$ cat src/rtl/pipe_pkg.sv
// rtl/pipe_pkg.sv - shared constants and saturating Tnew decrement for the pipeline stage registers
package pipe_pkg;

    localparam int TNEW_W_DEF    = 2;
    localparam int TNEW_MAX_W    = 16;

    localparam int CTRL_MEMTOREG = 0;
    localparam int CTRL_MEMWRITE = 1;
    localparam int CTRL_JAL      = 2;

    // Callers zero-extend into and truncate out of the wide form, so any TNEW_W up to TNEW_MAX_W works.
    function automatic logic [TNEW_MAX_W-1:0] sat_dec(input logic [TNEW_MAX_W-1:0] x);
        return (x != '0) ? x - TNEW_MAX_W'(1) : '0;
    endfunction

endpackage

$ cat src/rtl/tnew_counter.sv
// rtl/tnew_counter.sv - Tnew register: load with decrement, countdown while held, clear on bubble
module tnew_counter
    import pipe_pkg::*;
#(
    parameter int TNEW_W = TNEW_W_DEF
) (
    input  logic              clk_i,
    input  logic              rst_ni,
    input  logic              clear_i,
    input  logic              load_i,
    input  logic              hold_i,
    input  logic              valid_i,
    input  logic [TNEW_W-1:0] tnew_i,
    output logic [TNEW_W-1:0] tnew_o,
    output logic              zero_o,
    output logic              busy_o
);

    logic [TNEW_W-1:0] tnew_q;
    logic [TNEW_W-1:0] tnew_d;

    always_comb begin
        tnew_d = tnew_q;
        if (clear_i) begin
            tnew_d = '0;
        end else if (load_i) begin
            tnew_d = TNEW_W'(sat_dec(TNEW_MAX_W'(tnew_i)));
        end else if (hold_i) begin
            tnew_d = TNEW_W'(sat_dec(TNEW_MAX_W'(tnew_q)));
        end
    end

    always_ff @(negedge clk_i or negedge rst_ni) begin
        if (!rst_ni) begin
            tnew_q <= '0;
        end else begin
            tnew_q <= tnew_d;
        end
    end

    assign tnew_o = tnew_q;
    assign zero_o = (tnew_q == '0);
    assign busy_o = valid_i & ~zero_o;

endmodule

$ cat src/rtl/pipe_stage_reg.sv
// rtl/pipe_stage_reg.sv - MIPS pipeline stage register with stall, flush, Tnew countdown and forward-ready flag
// Optional stall/bubble counters enabled by PIPE_STAGE_REG_STATS_EN.
module pipe_stage_reg
    import pipe_pkg::*;
#(
    parameter int DATA_W   = 32,
    parameter int NUM_DATA = 2,
    parameter int REG_AW   = 5,
    parameter int CTRL_W   = 4,
    parameter int TNEW_W   = TNEW_W_DEF
) (
    input  logic                       Clk,
    input  logic                       Reset,
    input  logic                       Stall,
    input  logic                       Flush,
    input  logic                       Valid_In,
    input  logic [31:0]                Pc_In,
    input  logic [NUM_DATA*DATA_W-1:0] Data_In,
    input  logic [REG_AW-1:0]          WriteReg_In,
    input  logic                       RegWrite_In,
    input  logic [CTRL_W-1:0]          Ctrl_In,
    input  logic [TNEW_W-1:0]          Tuse_Rs_In,
    input  logic [TNEW_W-1:0]          Tuse_Rt_In,
    input  logic [TNEW_W-1:0]          Tnew_In,
    output logic                       Valid_Out,
    output logic [31:0]                Pc_Out,
    output logic [NUM_DATA*DATA_W-1:0] Data_Out,
    output logic [REG_AW-1:0]          WriteReg_Out,
    output logic                       RegWrite_Out,
    output logic [CTRL_W-1:0]          Ctrl_Out,
    output logic [TNEW_W-1:0]          Tuse_Rs_Out,
    output logic [TNEW_W-1:0]          Tuse_Rt_Out,
    output logic [TNEW_W-1:0]          Tnew_Out,
    output logic                       Fwd_Ready_Out,
    output logic                       Busy_Out
`ifdef PIPE_STAGE_REG_STATS_EN
    ,
    output logic [31:0]                Stall_Cnt,
    output logic [31:0]                Bubble_Cnt
`endif
);

    logic                       valid_q,    valid_d;
    logic [31:0]                pc_q,       pc_d;
    logic [NUM_DATA*DATA_W-1:0] data_q,     data_d;
    logic [REG_AW-1:0]          wreg_q,     wreg_d;
    logic                       regwrite_q, regwrite_d;
    logic [CTRL_W-1:0]          ctrl_q,     ctrl_d;
    logic [TNEW_W-1:0]          tuse_rs_q,  tuse_rs_d;
    logic [TNEW_W-1:0]          tuse_rt_q,  tuse_rt_d;

    logic bubble;
    logic load;
    logic tnew_zero;

    // A load of a non-valid instruction is treated exactly like a flush.
    assign bubble = Flush | (~Stall & ~Valid_In);
    assign load   = ~Flush & ~Stall & Valid_In;

    always_comb begin
        valid_d    = valid_q;
        pc_d       = pc_q;
        data_d     = data_q;
        wreg_d     = wreg_q;
        regwrite_d = regwrite_q;
        ctrl_d     = ctrl_q;
        tuse_rs_d  = tuse_rs_q;
        tuse_rt_d  = tuse_rt_q;
        if (bubble) begin
            valid_d    = 1'b0;
            pc_d       = '0;
            data_d     = '0;
            wreg_d     = '0;
            regwrite_d = 1'b0;
            ctrl_d     = '0;
            tuse_rs_d  = '0;
            tuse_rt_d  = '0;
        end else if (load) begin
            valid_d    = 1'b1;
            pc_d       = Pc_In;
            data_d     = Data_In;
            wreg_d     = WriteReg_In;
            regwrite_d = RegWrite_In;
            ctrl_d     = Ctrl_In;
            tuse_rs_d  = Tuse_Rs_In;
            tuse_rt_d  = Tuse_Rt_In;
        end
    end

    always_ff @(negedge Clk or negedge Reset) begin
        if (!Reset) begin
            valid_q    <= 1'b0;
            pc_q       <= '0;
            data_q     <= '0;
            wreg_q     <= '0;
            regwrite_q <= 1'b0;
            ctrl_q     <= '0;
            tuse_rs_q  <= '0;
            tuse_rt_q  <= '0;
        end else begin
            valid_q    <= valid_d;
            pc_q       <= pc_d;
            data_q     <= data_d;
            wreg_q     <= wreg_d;
            regwrite_q <= regwrite_d;
            ctrl_q     <= ctrl_d;
            tuse_rs_q  <= tuse_rs_d;
            tuse_rt_q  <= tuse_rt_d;
        end
    end

    tnew_counter #(
        .TNEW_W (TNEW_W)
    ) u_tnew (
        .clk_i   (Clk),
        .rst_ni  (Reset),
        .clear_i (bubble),
        .load_i  (load),
        .hold_i  (Stall),
        .valid_i (valid_q),
        .tnew_i  (Tnew_In),
        .tnew_o  (Tnew_Out),
        .zero_o  (tnew_zero),
        .busy_o  (Busy_Out)
    );

    assign Valid_Out     = valid_q;
    assign Pc_Out        = pc_q;
    assign Data_Out      = data_q;
    assign WriteReg_Out  = wreg_q;
    assign RegWrite_Out  = regwrite_q;
    assign Ctrl_Out      = ctrl_q;
    assign Tuse_Rs_Out   = tuse_rs_q;
    assign Tuse_Rt_Out   = tuse_rt_q;
    assign Fwd_Ready_Out = valid_q & regwrite_q & (wreg_q != '0) & tnew_zero;

`ifdef PIPE_STAGE_REG_STATS_EN
    logic [31:0] stall_cnt_q,  stall_cnt_d;
    logic [31:0] bubble_cnt_q, bubble_cnt_d;

    always_comb begin
        stall_cnt_d  = stall_cnt_q;
        bubble_cnt_d = bubble_cnt_q;
        if (Stall & ~Flush & valid_q) stall_cnt_d = stall_cnt_q + 32'd1;
        if (bubble) bubble_cnt_d = bubble_cnt_q + 32'd1;
    end

    always_ff @(negedge Clk or negedge Reset) begin
        if (!Reset) begin
            stall_cnt_q  <= '0;
            bubble_cnt_q <= '0;
        end else begin
            stall_cnt_q  <= stall_cnt_d;
            bubble_cnt_q <= bubble_cnt_d;
        end
    end

    assign Stall_Cnt  = stall_cnt_q;
    assign Bubble_Cnt = bubble_cnt_q;
`endif

endmodule
$ cat config.mk
export PLATFORM = asap7
export DESIGN_NAME = pipe_stage_reg
export DESIGN_NICKNAME = d
export VERILOG_FILES = /design/src/rtl/pipe_pkg.sv /design/src/rtl/tnew_counter.sv /design/src/rtl/pipe_stage_reg.sv
export SDC_FILE = /design/constraint.sdc
export NUM_CORES = 1
export LEC_CHECK = 0
export ABC_CLOCK_PERIOD_IN_PS = 165
export BUFFER_PORTS_ARGS = -buffer_cell BUFx4_ASAP7_75t_R
export CAP_MARGIN = 20
export CORE_MARGIN = 1
export CORE_UTILIZATION = 40
export CORNER = TC
export CTS_CLUSTER_DIAMETER = 30
export DETAILED_ROUTE_END_ITERATION = 7
export GPL_TIMING_DRIVEN = 0
export HOLD_SLACK_MARGIN = 5.0
export PLACE_DENSITY = 0.78
export SLEW_MARGIN = 5
export SYNTH_ARGS = -nofsm -noshare
export SYNTH_HDL_FRONTEND = slang
export SYNTH_SLANG_ARGS = --single-unit
export TNS_END_PERCENT = 100
$ cat constraint.sdc
# times in ps, capacitances in fF
create_clock -name Clk -period 165 [get_ports Clk]
set_input_delay 33 -clock Clk [delete_from_list [all_inputs] [get_ports Clk]]
set_output_delay 33 -clock Clk [all_outputs]
set_load 10 [all_outputs]
[Yosys cells after proc, flatten, opt, wreduce, memory -nomap -nowiden]
Cells that the tools add are included.
Operators by class
  equal/unequal tests: 0
  reductions and logical operators: 6
  mux-type cells: 21
  add/subtract/negate cells: 2
  $mul: 0
  div/mod/pow operators: 0
  shift operators: 0
  bitwise logic cells: 12
  order comparisons: 0
Operator list (count)
  2-to-1 mux 64 bit: 2
  2-to-1 mux 32 bit: 2
  2-to-1 mux 2 bit: 9
  2-to-1 mux 5 bit: 2
  2-to-1 mux 4 bit: 2
  AND 1 bit: 7
  nonzero test 2 bit: 3
  nonzero test 5 bit: 1
  2-to-1 mux 1 bit: 4
  NOT 1 bit: 4
  subtractor 2 x 1 -> 2 bit (second input constant): 2
  nonzero test 3 bit: 1
  logical NOT 2 bit: 1
  OR 1 bit: 1
Word-level totals
  input bits: 117
  flip-flop bits (word level): 113
  memory bits (read-only): 0
  output and inout bits: 115
  bits in latches: 0
  memories: 0
  bits in writable memories: 0
  word-level logic and storage cells: 50

[Longest topological paths before layout]
Gate-level depths: netlist of the first run.
  depth in word-level cells: 5
  depth in mapped cells: 5
  depth with buffers taken out: 4

[Hierarchy]
From an unflattened synthesis of the first run, not the netlist that was laid out.
Second synthesis, totals
  cell total of the unflattened synthesis: 398
  area, all modules: 66.193 um^2
By module, submodules not included
  pipe_stage_reg: area each 64.050 um^2, cells each 379, sequential area each 42.078 um^2, times used 1
  tnew_counter: area each 2.143 um^2, cells each 19, sequential area each 0.758 um^2, times used 1

==> results of run 1 <==
==> sequential cells by signal, indices dropped and copies added (netlist names) <==
register       flops
WriteReg_Out       5
Tuse_Rs_Out        2
RegWrite_Out       1
Data_Out          64
Ctrl_Out           4
Pc_Out            32
Tuse_Rt_Out        2
u_tnew.tnew_o      2
Valid_Out          1
==> power groups by stage <==
stage,Sequential [W],Combinational [W],Clock (W)
after floorplan,0.000560,0.000236,0.000157
after global placement,0.000561,0.000394,0.000157
after detailed placement,0.000562,0.000398,0.000157
after global routing,0.000555,0.000485,0.00140
final,0.000554,0.000471,0.00132
after CTS,0.000554,0.000462,0.00132
==> routing by layer <==
metal | GRT usage | up-vias | wire, um
M6 | 0 | 0 | 1
M7 | 0 | - | 0
M2 | 0.205 | 3267 | 615
M4 | 0.0867 | 173 | 331
M5 | 0.0604 | 2 | 137
M3 | 0.212 | 623 | 985
M1 | - | 2304 | -
==> cells by family (layout without fill, tap and decap cells) <==
logic type	after synthesis	count (layout)	synth area share
buffers and inverters	155	575	0.143
DFF	113	113	0.643
other	1	113	0.000656
and+or+nand+nor	8	8	0.0131
AOI/OAI and AO/OA	115	115	0.200
==> repair_timing <==
action                                  4_1_cts  5_1_grt
gates cloned                                 13        0
setup buffers                                21       14
gates resized for setup                     293       20
endpoints found under the setup margin      227      227
pin swaps                                     5        4
==> metrics by stage <==
step                       util  hold WS [ps]
after detailed placement  0.625          74.8
after floorplan               -          93.2
after global placement    0.625          74.6
after CTS                 0.752          48.6
after global routing      0.763          42.4
final                     0.763          48.6
==> path summary, 6_finish.rpt <==
path | from | endpoint | slack [ps]
setup / recovery | WriteReg_Out[1] | Fwd_Ready_Out | -206
hold / removal | Data_In[36] | Data_Out[36] | 49
setup reg to reg | u_tnew.tnew_o[0] | u_tnew.tnew_o[1] | -23
hold reg to reg | Data_Out[55] | Data_Out[55] | 76
max in group asynchronous | Reset | Ctrl_Out[0] | 10
min in group asynchronous | Reset | Data_Out[27] | 61
==> area by class of cell <==
type,count,share of cell area
repair buffers,277,0.282
tie cells,113,0.0397
inverters,118,0.0689
clock buffers,22,0.0390
well taps,94,0.0220
clock inverters,122,0.0438
multi-input cells,123,0.116
plain buffers,36,0.0445
flip-flops and latches,113,0.344
==> layout by cell type, fill, tap and decap left out, drive strengths merged <==
cell type	instances
OA21	5
DFFASRHQN	113
AO32	110
AND3	5
INV	240
BUF	335
AND5	2
OR3	1
TIEHI	113
==> impl_metrics.env, run 1 <==
export IMPL_cp_slowest_stage_delay_ps=59
export IMPL_netlist_area_leader_share=0.643
export IMPL_synthTopCellsByArea="DFFASRHQNx1 (64%), AO32x1 (19%), INVx1 (7.7%), BUFx12f (3.5%), BUFx2 (3.0%)"
export IMPL_vias_per_cell=6.26
export IMPL_max_cap_viol_count=0
export IMPL_power_density_nw_per_um2=18900
export IMPL_min_path_cells=2
export IMPL_vias=6369
export IMPL_cts_sinks=113
export IMPL_antenna_left=0
export IMPL_ys_warn_count=1
export IMPL_tns_ps=-18501
export IMPL_regArea_um2=42.8
export IMPL_die_area_um2=222
export IMPL_dp_cells=829
export IMPL_wire_per_inst_um=2.03
export IMPL_initial_core_util=0.409
export IMPL_coreArea_um2=163
export IMPL_cp_arrival_ps=338
export IMPL_slew_headroom=0.0408
export IMPL_clock_root_buffer="BUFx4"
export IMPL_cp_max_fo=2
export IMPL_yosysUniqueCellTypes=12
export IMPL_fin_skew_ps=4.85
export IMPL_pre_cts_ws_ps=-128
export IMPL_setup_violations=227
export IMPL_finalNonFillerCells=1018
export IMPL_cp_required_ps=132
export IMPL_dp_hpwl_mm=1.37
export IMPL_path_clk_slew_ps=14
export IMPL_synth_most_common_cell="INVx1"
export IMPL_postCtsHoldBufs=0
export IMPL_reg2reg_depth=5
export IMPL_area_growth_pct=86.6
export IMPL_finalWorstSetupSlack_ps=-206
export IMPL_chipWidth_um=14.9
export IMPL_syn_avg_cell_area_um2=0.170
export IMPL_drv_slew=0
export IMPL_std_cell_rows=47
export IMPL_cts_buffers=17
export IMPL_p_sw_w=0.000848
export IMPL_placed_cell_area_um2=102
export IMPL_clkLatencyLatePin_ps=91
export IMPL_multi_input_area_um2=14.4
export IMPL_synthCells=392
export IMPL_grt_usage=0.113
export IMPL_slowest_stage="DFFASRHQNx1"
export IMPL_gp_congestion=0.570
export IMPL_critical_path_top_delay_family="simple AND/OR/NAND/NOR gates"
export IMPL_grt_ovfl_total=0
export IMPL_async_flop_share=1.00
export IMPL_cts_path_max_buffers=2
export IMPL_worstMarginPinSlew_ps=307
export IMPL_p_clk_frac=0.563
export IMPL_synthTopCellsByCount="INVx1 (117), DFFASRHQNx1 (113), AO32x1 (110), BUFx2 (27), BUFx12f (9)"
export IMPL_drc_errors=0
export IMPL_hold_viol=0
export IMPL_power_w=0.00235
export IMPL_seqPwrFrac=0.236
export IMPL_status="finished with violations"
export IMPL_fillers=670
export IMPL_worstSetupPathDepth=4
export IMPL_crit_type="reg2out"
export IMPL_antenna_cells=0
export IMPL_cts_tree="built"
export IMPL_final_nets=1029
export IMPL_grt_pass1_wl_mm=3.20
export IMPL_netlist_area_um2=66.7
export IMPL_first_pass_iters=4
export IMPL_die_h_um=14.9
export IMPL_synth_seq_cells=113
export IMPL_drt_iter0_drc=158
export IMPL_rsz0062_at_grt="yes"
export IMPL_max_vdd_ir_drop_mv=9.82
export IMPL_p_int_w=0.00150
export IMPL_p_leak_nw=131
export IMPL_yosysSeqAreaShare=0.643
export IMPL_power_frac_comb=0.201
export IMPL_port_buffers=231
export IMPL_sw_frac_of_total=0.361
export IMPL_violations="setup timing"
export IMPL_end_kind="primary output"
export IMPL_cp_buffers_inverters=2
export IMPL_hold_class="in2reg"
export IMPL_ys_flop_type="DFFASRHQNx1"
export IMPL_grt_max_degree=114
export IMPL_synth_top_cell_by_area="DFFASRHQNx1"
export IMPL_clock_tree_htree_level_count=4
export IMPL_worstPathCellList="AND5x1 > INVx1 > AND5x2 > BUFx6f"
export IMPL_routed_wl_mm=2.07
export IMPL_finalInstanceArea_um2=124
export IMPL_grt_pass1_vias=6562
export IMPL_ios=232
export IMPL_start_kind="register"
export IMPL_drive_gt1_frac=0.498
(Power assumes the default switching activity.)
==> run 2, diff against run 1 <==
--- a/config.mk
+++ b/config.mk
@@ -5,18 +5,18 @@
 export SDC_FILE = /design/constraint.sdc
 export NUM_CORES = 1
 export LEC_CHECK = 0
-export ABC_CLOCK_PERIOD_IN_PS = 165
 export BUFFER_PORTS_ARGS = -buffer_cell BUFx4_ASAP7_75t_R
 export CAP_MARGIN = 20
+export CELL_PAD_IN_SITES_DETAIL_PLACEMENT = 0
+export CELL_PAD_IN_SITES_GLOBAL_PLACEMENT = 2
 export CORE_MARGIN = 1
-export CORE_UTILIZATION = 40
+export CORE_UTILIZATION = 28
 export CORNER = TC
 export CTS_CLUSTER_DIAMETER = 30
 export DETAILED_ROUTE_END_ITERATION = 7
 export GPL_TIMING_DRIVEN = 0
 export HOLD_SLACK_MARGIN = 5.0
-export PLACE_DENSITY = 0.78
-export SLEW_MARGIN = 5
+export PLACE_DENSITY = 0.83
 export SYNTH_ARGS = -nofsm -noshare
 export SYNTH_HDL_FRONTEND = slang
 export SYNTH_SLANG_ARGS = --single-unit
==> run 2 against run 1 <==
The run still ends with setup timing unresolved. Via count down 2.3%. Die area rose by 37%. Total power up 5.5%. Sequential cell count unchanged. First-iteration DRC count fell by 22%. Clock-buffer cell count unchanged. Utilization down 23 points. Clock skew increased by 0.49 ps. Critical endpoint unchanged.
==> impl_metrics.env, run 2 (same netlist as run 1, synthesis figures left out) <==
export IMPL_status="finished with violations"
export IMPL_violations="setup timing"
export IMPL_clock_tree_htree_level_count=4
export IMPL_p_sw_w=0.000896
export IMPL_power_frac_comb=0.186
export IMPL_cts_sinks=113
export IMPL_fillers=1202
export IMPL_die_h_um=17.4
export IMPL_reg2reg_depth=3
export IMPL_port_buffers=231
export IMPL_drive_gt1_frac=0.488
export IMPL_r2r_setup_slack_ps=4
export IMPL_finalNonFillerCells=1017
export IMPL_grt_usage=0.0840
export IMPL_grt_max_degree=114
export IMPL_setup_violations=227
export IMPL_largest_reg_flops=64
export IMPL_seqPwrFrac=0.223
export IMPL_clock_root_buffer="BUFx4"
export IMPL_grt_ovfl_total=0
export IMPL_dp_cells=847
export IMPL_dp_hpwl_mm=1.43
export IMPL_fin_skew_ps=5.34
export IMPL_hold_viol=0
export IMPL_layout_common_cells="BUFx6f (126), INVx1 (121), BUFx4 (114)"
export IMPL_final_nets=1009
export IMPL_wire_per_inst_um=2.05
export IMPL_worstMarginPinSlew_ps=289
export IMPL_rsz0062_at_grt="yes"
export IMPL_cts_tree="built"
export IMPL_start_kind="register"
export IMPL_grt_pass1_wl_mm=3.22
export IMPL_cp_arrival_ps=337
export IMPL_rr_startpoint="u_tnew.tnew_o[0]"
export IMPL_sw_frac_of_total=0.361
export IMPL_ios=232
export IMPL_antenna_cells=0
export IMPL_crit_type="reg2out"
export IMPL_cp_startpoint="WriteReg_Out[1]"
export IMPL_std_cell_rows=56
export IMPL_vias_per_cell=6.12
export IMPL_slew_headroom=0.0977
export IMPL_power_w=0.00248
export IMPL_end_kind="primary output"
export IMPL_hold_class="in2reg"
export IMPL_vias=6222
export IMPL_cts_path_max_buffers=2
export IMPL_placed_cell_area_um2=102
export IMPL_die_area_um2=304
export IMPL_area_growth_pct=86.9
export IMPL_drt_iter0_drc=124
export IMPL_endpoint="Fwd_Ready_Out"
export IMPL_chipWidth_um=17.4
export IMPL_timing_hold_ws_ps=49.8
export IMPL_hp_start="Data_In[23]"
export IMPL_routed_wl_mm=2.08
export IMPL_cp_max_fo=2
export IMPL_drv_slew=0
export IMPL_p_clk_frac=0.590
export IMPL_cp_required_ps=132
export IMPL_grt_pass1_vias=6614
export IMPL_initial_core_util=0.286
export IMPL_max_vdd_ir_drop_mv=7.77
export IMPL_postCtsHoldBufs=0
export IMPL_path_clk_slew_ps=10
export IMPL_layout_commonest_cell="BUFx6f"
export IMPL_finalWorstSetupSlack_ps=-205
export IMPL_coreArea_um2=233
export IMPL_r2r_end="u_tnew.tnew_o[1]"
export IMPL_antenna_left=0
export IMPL_cts_buffers=17
export IMPL_p_leak_nw=129
export IMPL_finalInstanceArea_um2=125
export IMPL_gp_congestion=0.535
export IMPL_p_int_w=0.00158
export IMPL_clkLatencyLatePin_ps=92
export IMPL_drc_errors=0
export IMPL_power_density_nw_per_um2=19900
export IMPL_first_pass_iters=3
export IMPL_max_cap_viol_count=0
## run 2: per-layer routing
| layer | wire [um] | GRT usage | vias up |
|---|---|---|---|
| M1 | - | - | 2265 |
| M4 | 273 | 0.0570 | 198 |
| M3 | 945 | 0.157 | 525 |
| M5 | 174 | 0.0528 | 0 |
| M6 | 0 | 0 | 0 |
| M7 | 0 | 0 | - |
| M2 | 688 | 0.151 | 3234 |
## run 2: through the flow
| step | setup TNS, ps | util | setup WS, ps |
|---|---|---|---|
| after CTS | -18704 | 0.530 | -208 |
| after floorplan | -12247 | - | -104 |
| after detailed placement | -26461 | 0.440 | -129 |
| final | -18645 | 0.535 | -205 |
| after global placement | -26029 | 0.440 | -129 |
| after global routing | -19419 | 0.535 | -216 |
## run 2: how the worst min path moves through the flow
stage                               to  slack (ps)  cells past startpoint
final                     Data_Out[23]          50                      2
after global routing         Valid_Out          43                      3
after CTS                 Data_Out[29]          47                      2
after detailed placement  Data_Out[10]          75                      2
after global placement       Pc_Out[7]          75                      2
after floorplan            Ctrl_Out[0]          93                      2
## run 2: cell type report
class | count | area (um^2) | share of cell area
Buffer | 36 | 5.42 | 0.0435
Clock buffer | 22 | 5.32 | 0.0427
Clock inverter | 123 | 6.53 | 0.0524
Inverter | 118 | 8.54 | 0.0686
Multi-Input combinational cell | 123 | 14.4 | 0.116
Sequential cell | 113 | 42.8 | 0.344
Tap cell | 112 | 3.27 | 0.0262
Tie cell | 113 | 4.94 | 0.0397
Timing Repair Buffer | 257 | 33.3 | 0.267
## run 2: repair_timing
| item | CTS | global route |
|---|---|---|
| pin swaps | 5 | 2 |
| setup endpoints to repair | 227 | 227 |
| gates resized for setup | 289 | 16 |
| gates cloned | 13 | 0 |
| setup buffers | 7 | 8 |
## run 2: critical path, stage by stage, from the launching register on
cell and delay [ps]:
DFFASRHQNx1 59, AND5x1 44, INVx1 11, AND5x2 23, BUFx6f 22
## run 2: power by group through the flow
stage	Combinational, W	Sequential, W	Clock, W
after detailed placement	0.000400	0.000562	0.000157
after global routing	0.000477	0.000555	0.00155
final	0.000462	0.000554	0.00146
after global placement	0.000398	0.000561	0.000157
after CTS	0.000458	0.000554	0.00147
after floorplan	0.000236	0.000560	0.000157
==> run 3, diff against run 2 <==
--- a/config.mk
+++ b/config.mk
@@ -12,11 +12,12 @@
 export CORE_MARGIN = 1
 export CORE_UTILIZATION = 28
 export CORNER = TC
-export CTS_CLUSTER_DIAMETER = 30
+export CTS_CLUSTER_DIAMETER = 40
 export DETAILED_ROUTE_END_ITERATION = 7
 export GPL_TIMING_DRIVEN = 0
 export HOLD_SLACK_MARGIN = 5.0
-export PLACE_DENSITY = 0.83
+export PLACE_DENSITY = 0.76
+export RECOVER_POWER = 50
 export SYNTH_ARGS = -nofsm -noshare
 export SYNTH_HDL_FRONTEND = slang
 export SYNTH_SLANG_ARGS = --single-unit
==> run 3 against run 2 <==
The run still ends with setup timing unresolved. Design area is 0.33% higher. Utilization rose by 0.18 points. Die area stayed put. Highest routed layer unchanged. Worst hold slack got worse by 11 ps. Final cell count up 0.59%. Register-to-register slack better by 3 ps.
==> impl_metrics.env, run 3 (same netlist as run 1, synthesis figures left out) <==
export IMPL_vias=6228
export IMPL_finalNonFillerCells=1023
export IMPL_violations="setup timing"
export IMPL_drc_errors=0
export IMPL_setup_violations=227
export IMPL_clock_root_buffer="BUFx4"
export IMPL_die_area_um2=304
export IMPL_gp_congestion=0.541
export IMPL_grt_max_degree=114
export IMPL_hold_viol=0
export IMPL_max_vdd_ir_drop_mv=8.09
export IMPL_worstPathCellList="AND5x1 > INVx1 > AND5x2 > BUFx6f"
export IMPL_initial_core_util=0.286
export IMPL_die_h_um=17.4
export IMPL_layout_common_cells="BUFx6f (122), INVx1 (120), INVx3 (114)"
export IMPL_pre_cts_ws_ps=-129
export IMPL_power_w=0.00241
export IMPL_ios=232
export IMPL_reg2reg_depth=3
export IMPL_hold_class="in2async"
export IMPL_worstSetupPathDepth=4
export IMPL_cp_required_ps=132
export IMPL_drv_slew=0
export IMPL_std_cell_rows=56
export IMPL_status="finished with violations"
export IMPL_cts_tree="built"
export IMPL_cts_sinks=113
export IMPL_start_kind="register"
export IMPL_end_kind="primary output"
export IMPL_cts_path_max_buffers=2
export IMPL_antenna_cells=0
export IMPL_slew_headroom=0.619
export IMPL_cp_slowest_stage_delay_ps=58
export IMPL_final_util=0.537
export IMPL_port_buffers=231
export IMPL_cts_buffers=17
export IMPL_largest_reg_flops=64
export IMPL_cp_arrival_ps=339
export IMPL_crit_type="reg2out"
export IMPL_postCtsHoldBufs=0
export IMPL_vias_per_cell=6.09
export IMPL_critical_path_top_delay_family="simple AND/OR/NAND/NOR gates"
export IMPL_fin_skew_ps=1.41
export IMPL_max_cap_viol_count=0
export IMPL_cp_max_fo=2
export IMPL_grt_pass1_wl_mm=3.19
export IMPL_grt_pass1_vias=6448
export IMPL_wire_per_inst_um=2.03
export IMPL_coreArea_um2=233
export IMPL_first_pass_iters=4
export IMPL_cp_buffers_inverters=2
export IMPL_drive_gt1_frac=0.493
export IMPL_power_density_nw_per_um2=19300
export IMPL_slowest_stage="DFFASRHQNx1"
export IMPL_rr_startpoint="u_tnew.tnew_o[0]"
export IMPL_p_leak_nw=130
export IMPL_cp_startpoint="WriteReg_Out[1]"
export IMPL_grt_ovfl_total=0
export IMPL_layout_commonest_cell="BUFx6f"
export IMPL_dp_hpwl_mm=1.44
export IMPL_drt_iter0_drc=105
export IMPL_worstMarginPinSlew_ps=122
export IMPL_routed_wl_mm=2.07
export IMPL_grt_usage=0.0838
export IMPL_dp_cells=847
export IMPL_area_growth_pct=87.5
export IMPL_path_clk_slew_ps=11
export IMPL_timing_hold_ws_ps=38.8
export IMPL_finalWorstSetupSlack_ps=-207
export IMPL_clkLatencyLatePin_ps=94
export IMPL_rsz0062_at_grt="yes"
export IMPL_clock_tree_htree_level_count=4
export IMPL_final_nets=1016
export IMPL_chipWidth_um=17.4
export IMPL_antenna_left=0
## run 3: cell types whose count changed in the layout (fill, tap and decap cells not counted), moves of 2 or more
cell          delta
BUFx12f          +2
BUFx3            +7
BUFx6f           -4
CKINVDCx6p67     -2
INVx3            +2
INVx5            -3
## run 3: where the power goes
| part | internal, W | switching [W] | total (W) | leakage (nW) |
|---|---|---|---|---|
| Sequential | 0.000531 | 0.0000225 | 0.000554 | 16.6 |
| Clock | 0.000795 | 0.000590 | 0.00139 | 11.5 |
| Combinational | 0.000217 | 0.000252 | 0.000469 | 102 |
## run 3: cell type report
cell class	count	area, um^2
multi-input combinational	123	14.4
tap	112	3.27
tie	113	4.94
buffer	36	5.57
fill	1235	108
timing repair buffer	264	34.2
clock inverter	122	6.07
sequential	113	42.8
clock buffer	22	5.09
inverter	118	8.57
## run 3: repair_timing
item / in CTS / in global routing
gates resized for setup: 295 / 11
gates cloned: 13 / 0
endpoints found under the setup margin: 227 / 227
pin swaps: 4 / 4
setup buffers: 10 / 9
## run 3: worst paths after layout
check / end / slack (ps)
min reg2reg: Data_Out[37] / 76
max in group asynchronous: Pc_Out[8] / 6
max reg2reg: u_tnew.tnew_o[1] / 7
min: Data_Out[35] / 39
min in group Clk: Data_Out[12] / 47
max: Fwd_Ready_Out / -207
## run 3: layer usage
| metal | global-route usage | routed length, um | vias up | share of wire |
|---|---|---|---|---|
| M7 | 0 | 0 | - | 0 |
| M4 | 0.0682 | 295 | 180 | 0.14 |
| M6 | 0 | 0 | 0 | 0 |
| M5 | 0.0421 | 144 | 0 | 0.069 |
| M1 | - | - | 2278 | - |
| M3 | 0.151 | 949 | 519 | 0.46 |
| M2 | 0.157 | 684 | 3251 | 0.33 |
## run 3: through the flow
| step | setup TNS [ps] | instance area [um^2] |
|---|---|---|
| global placement | -26022 | 102 |
| CTS | -18157 | 123 |
| finish | -18374 | 125 |
| floorplan | -12247 | 75.6 |
| global route | -19009 | 125 |
| detailed placement | -26478 | 102 |
## run 3: worst reg2reg max path, stage by stage (launching register included)
cell	delay [ps]
DFFASRHQNx1	73
INVx3	19
AND3x1	27
OA21x2	21
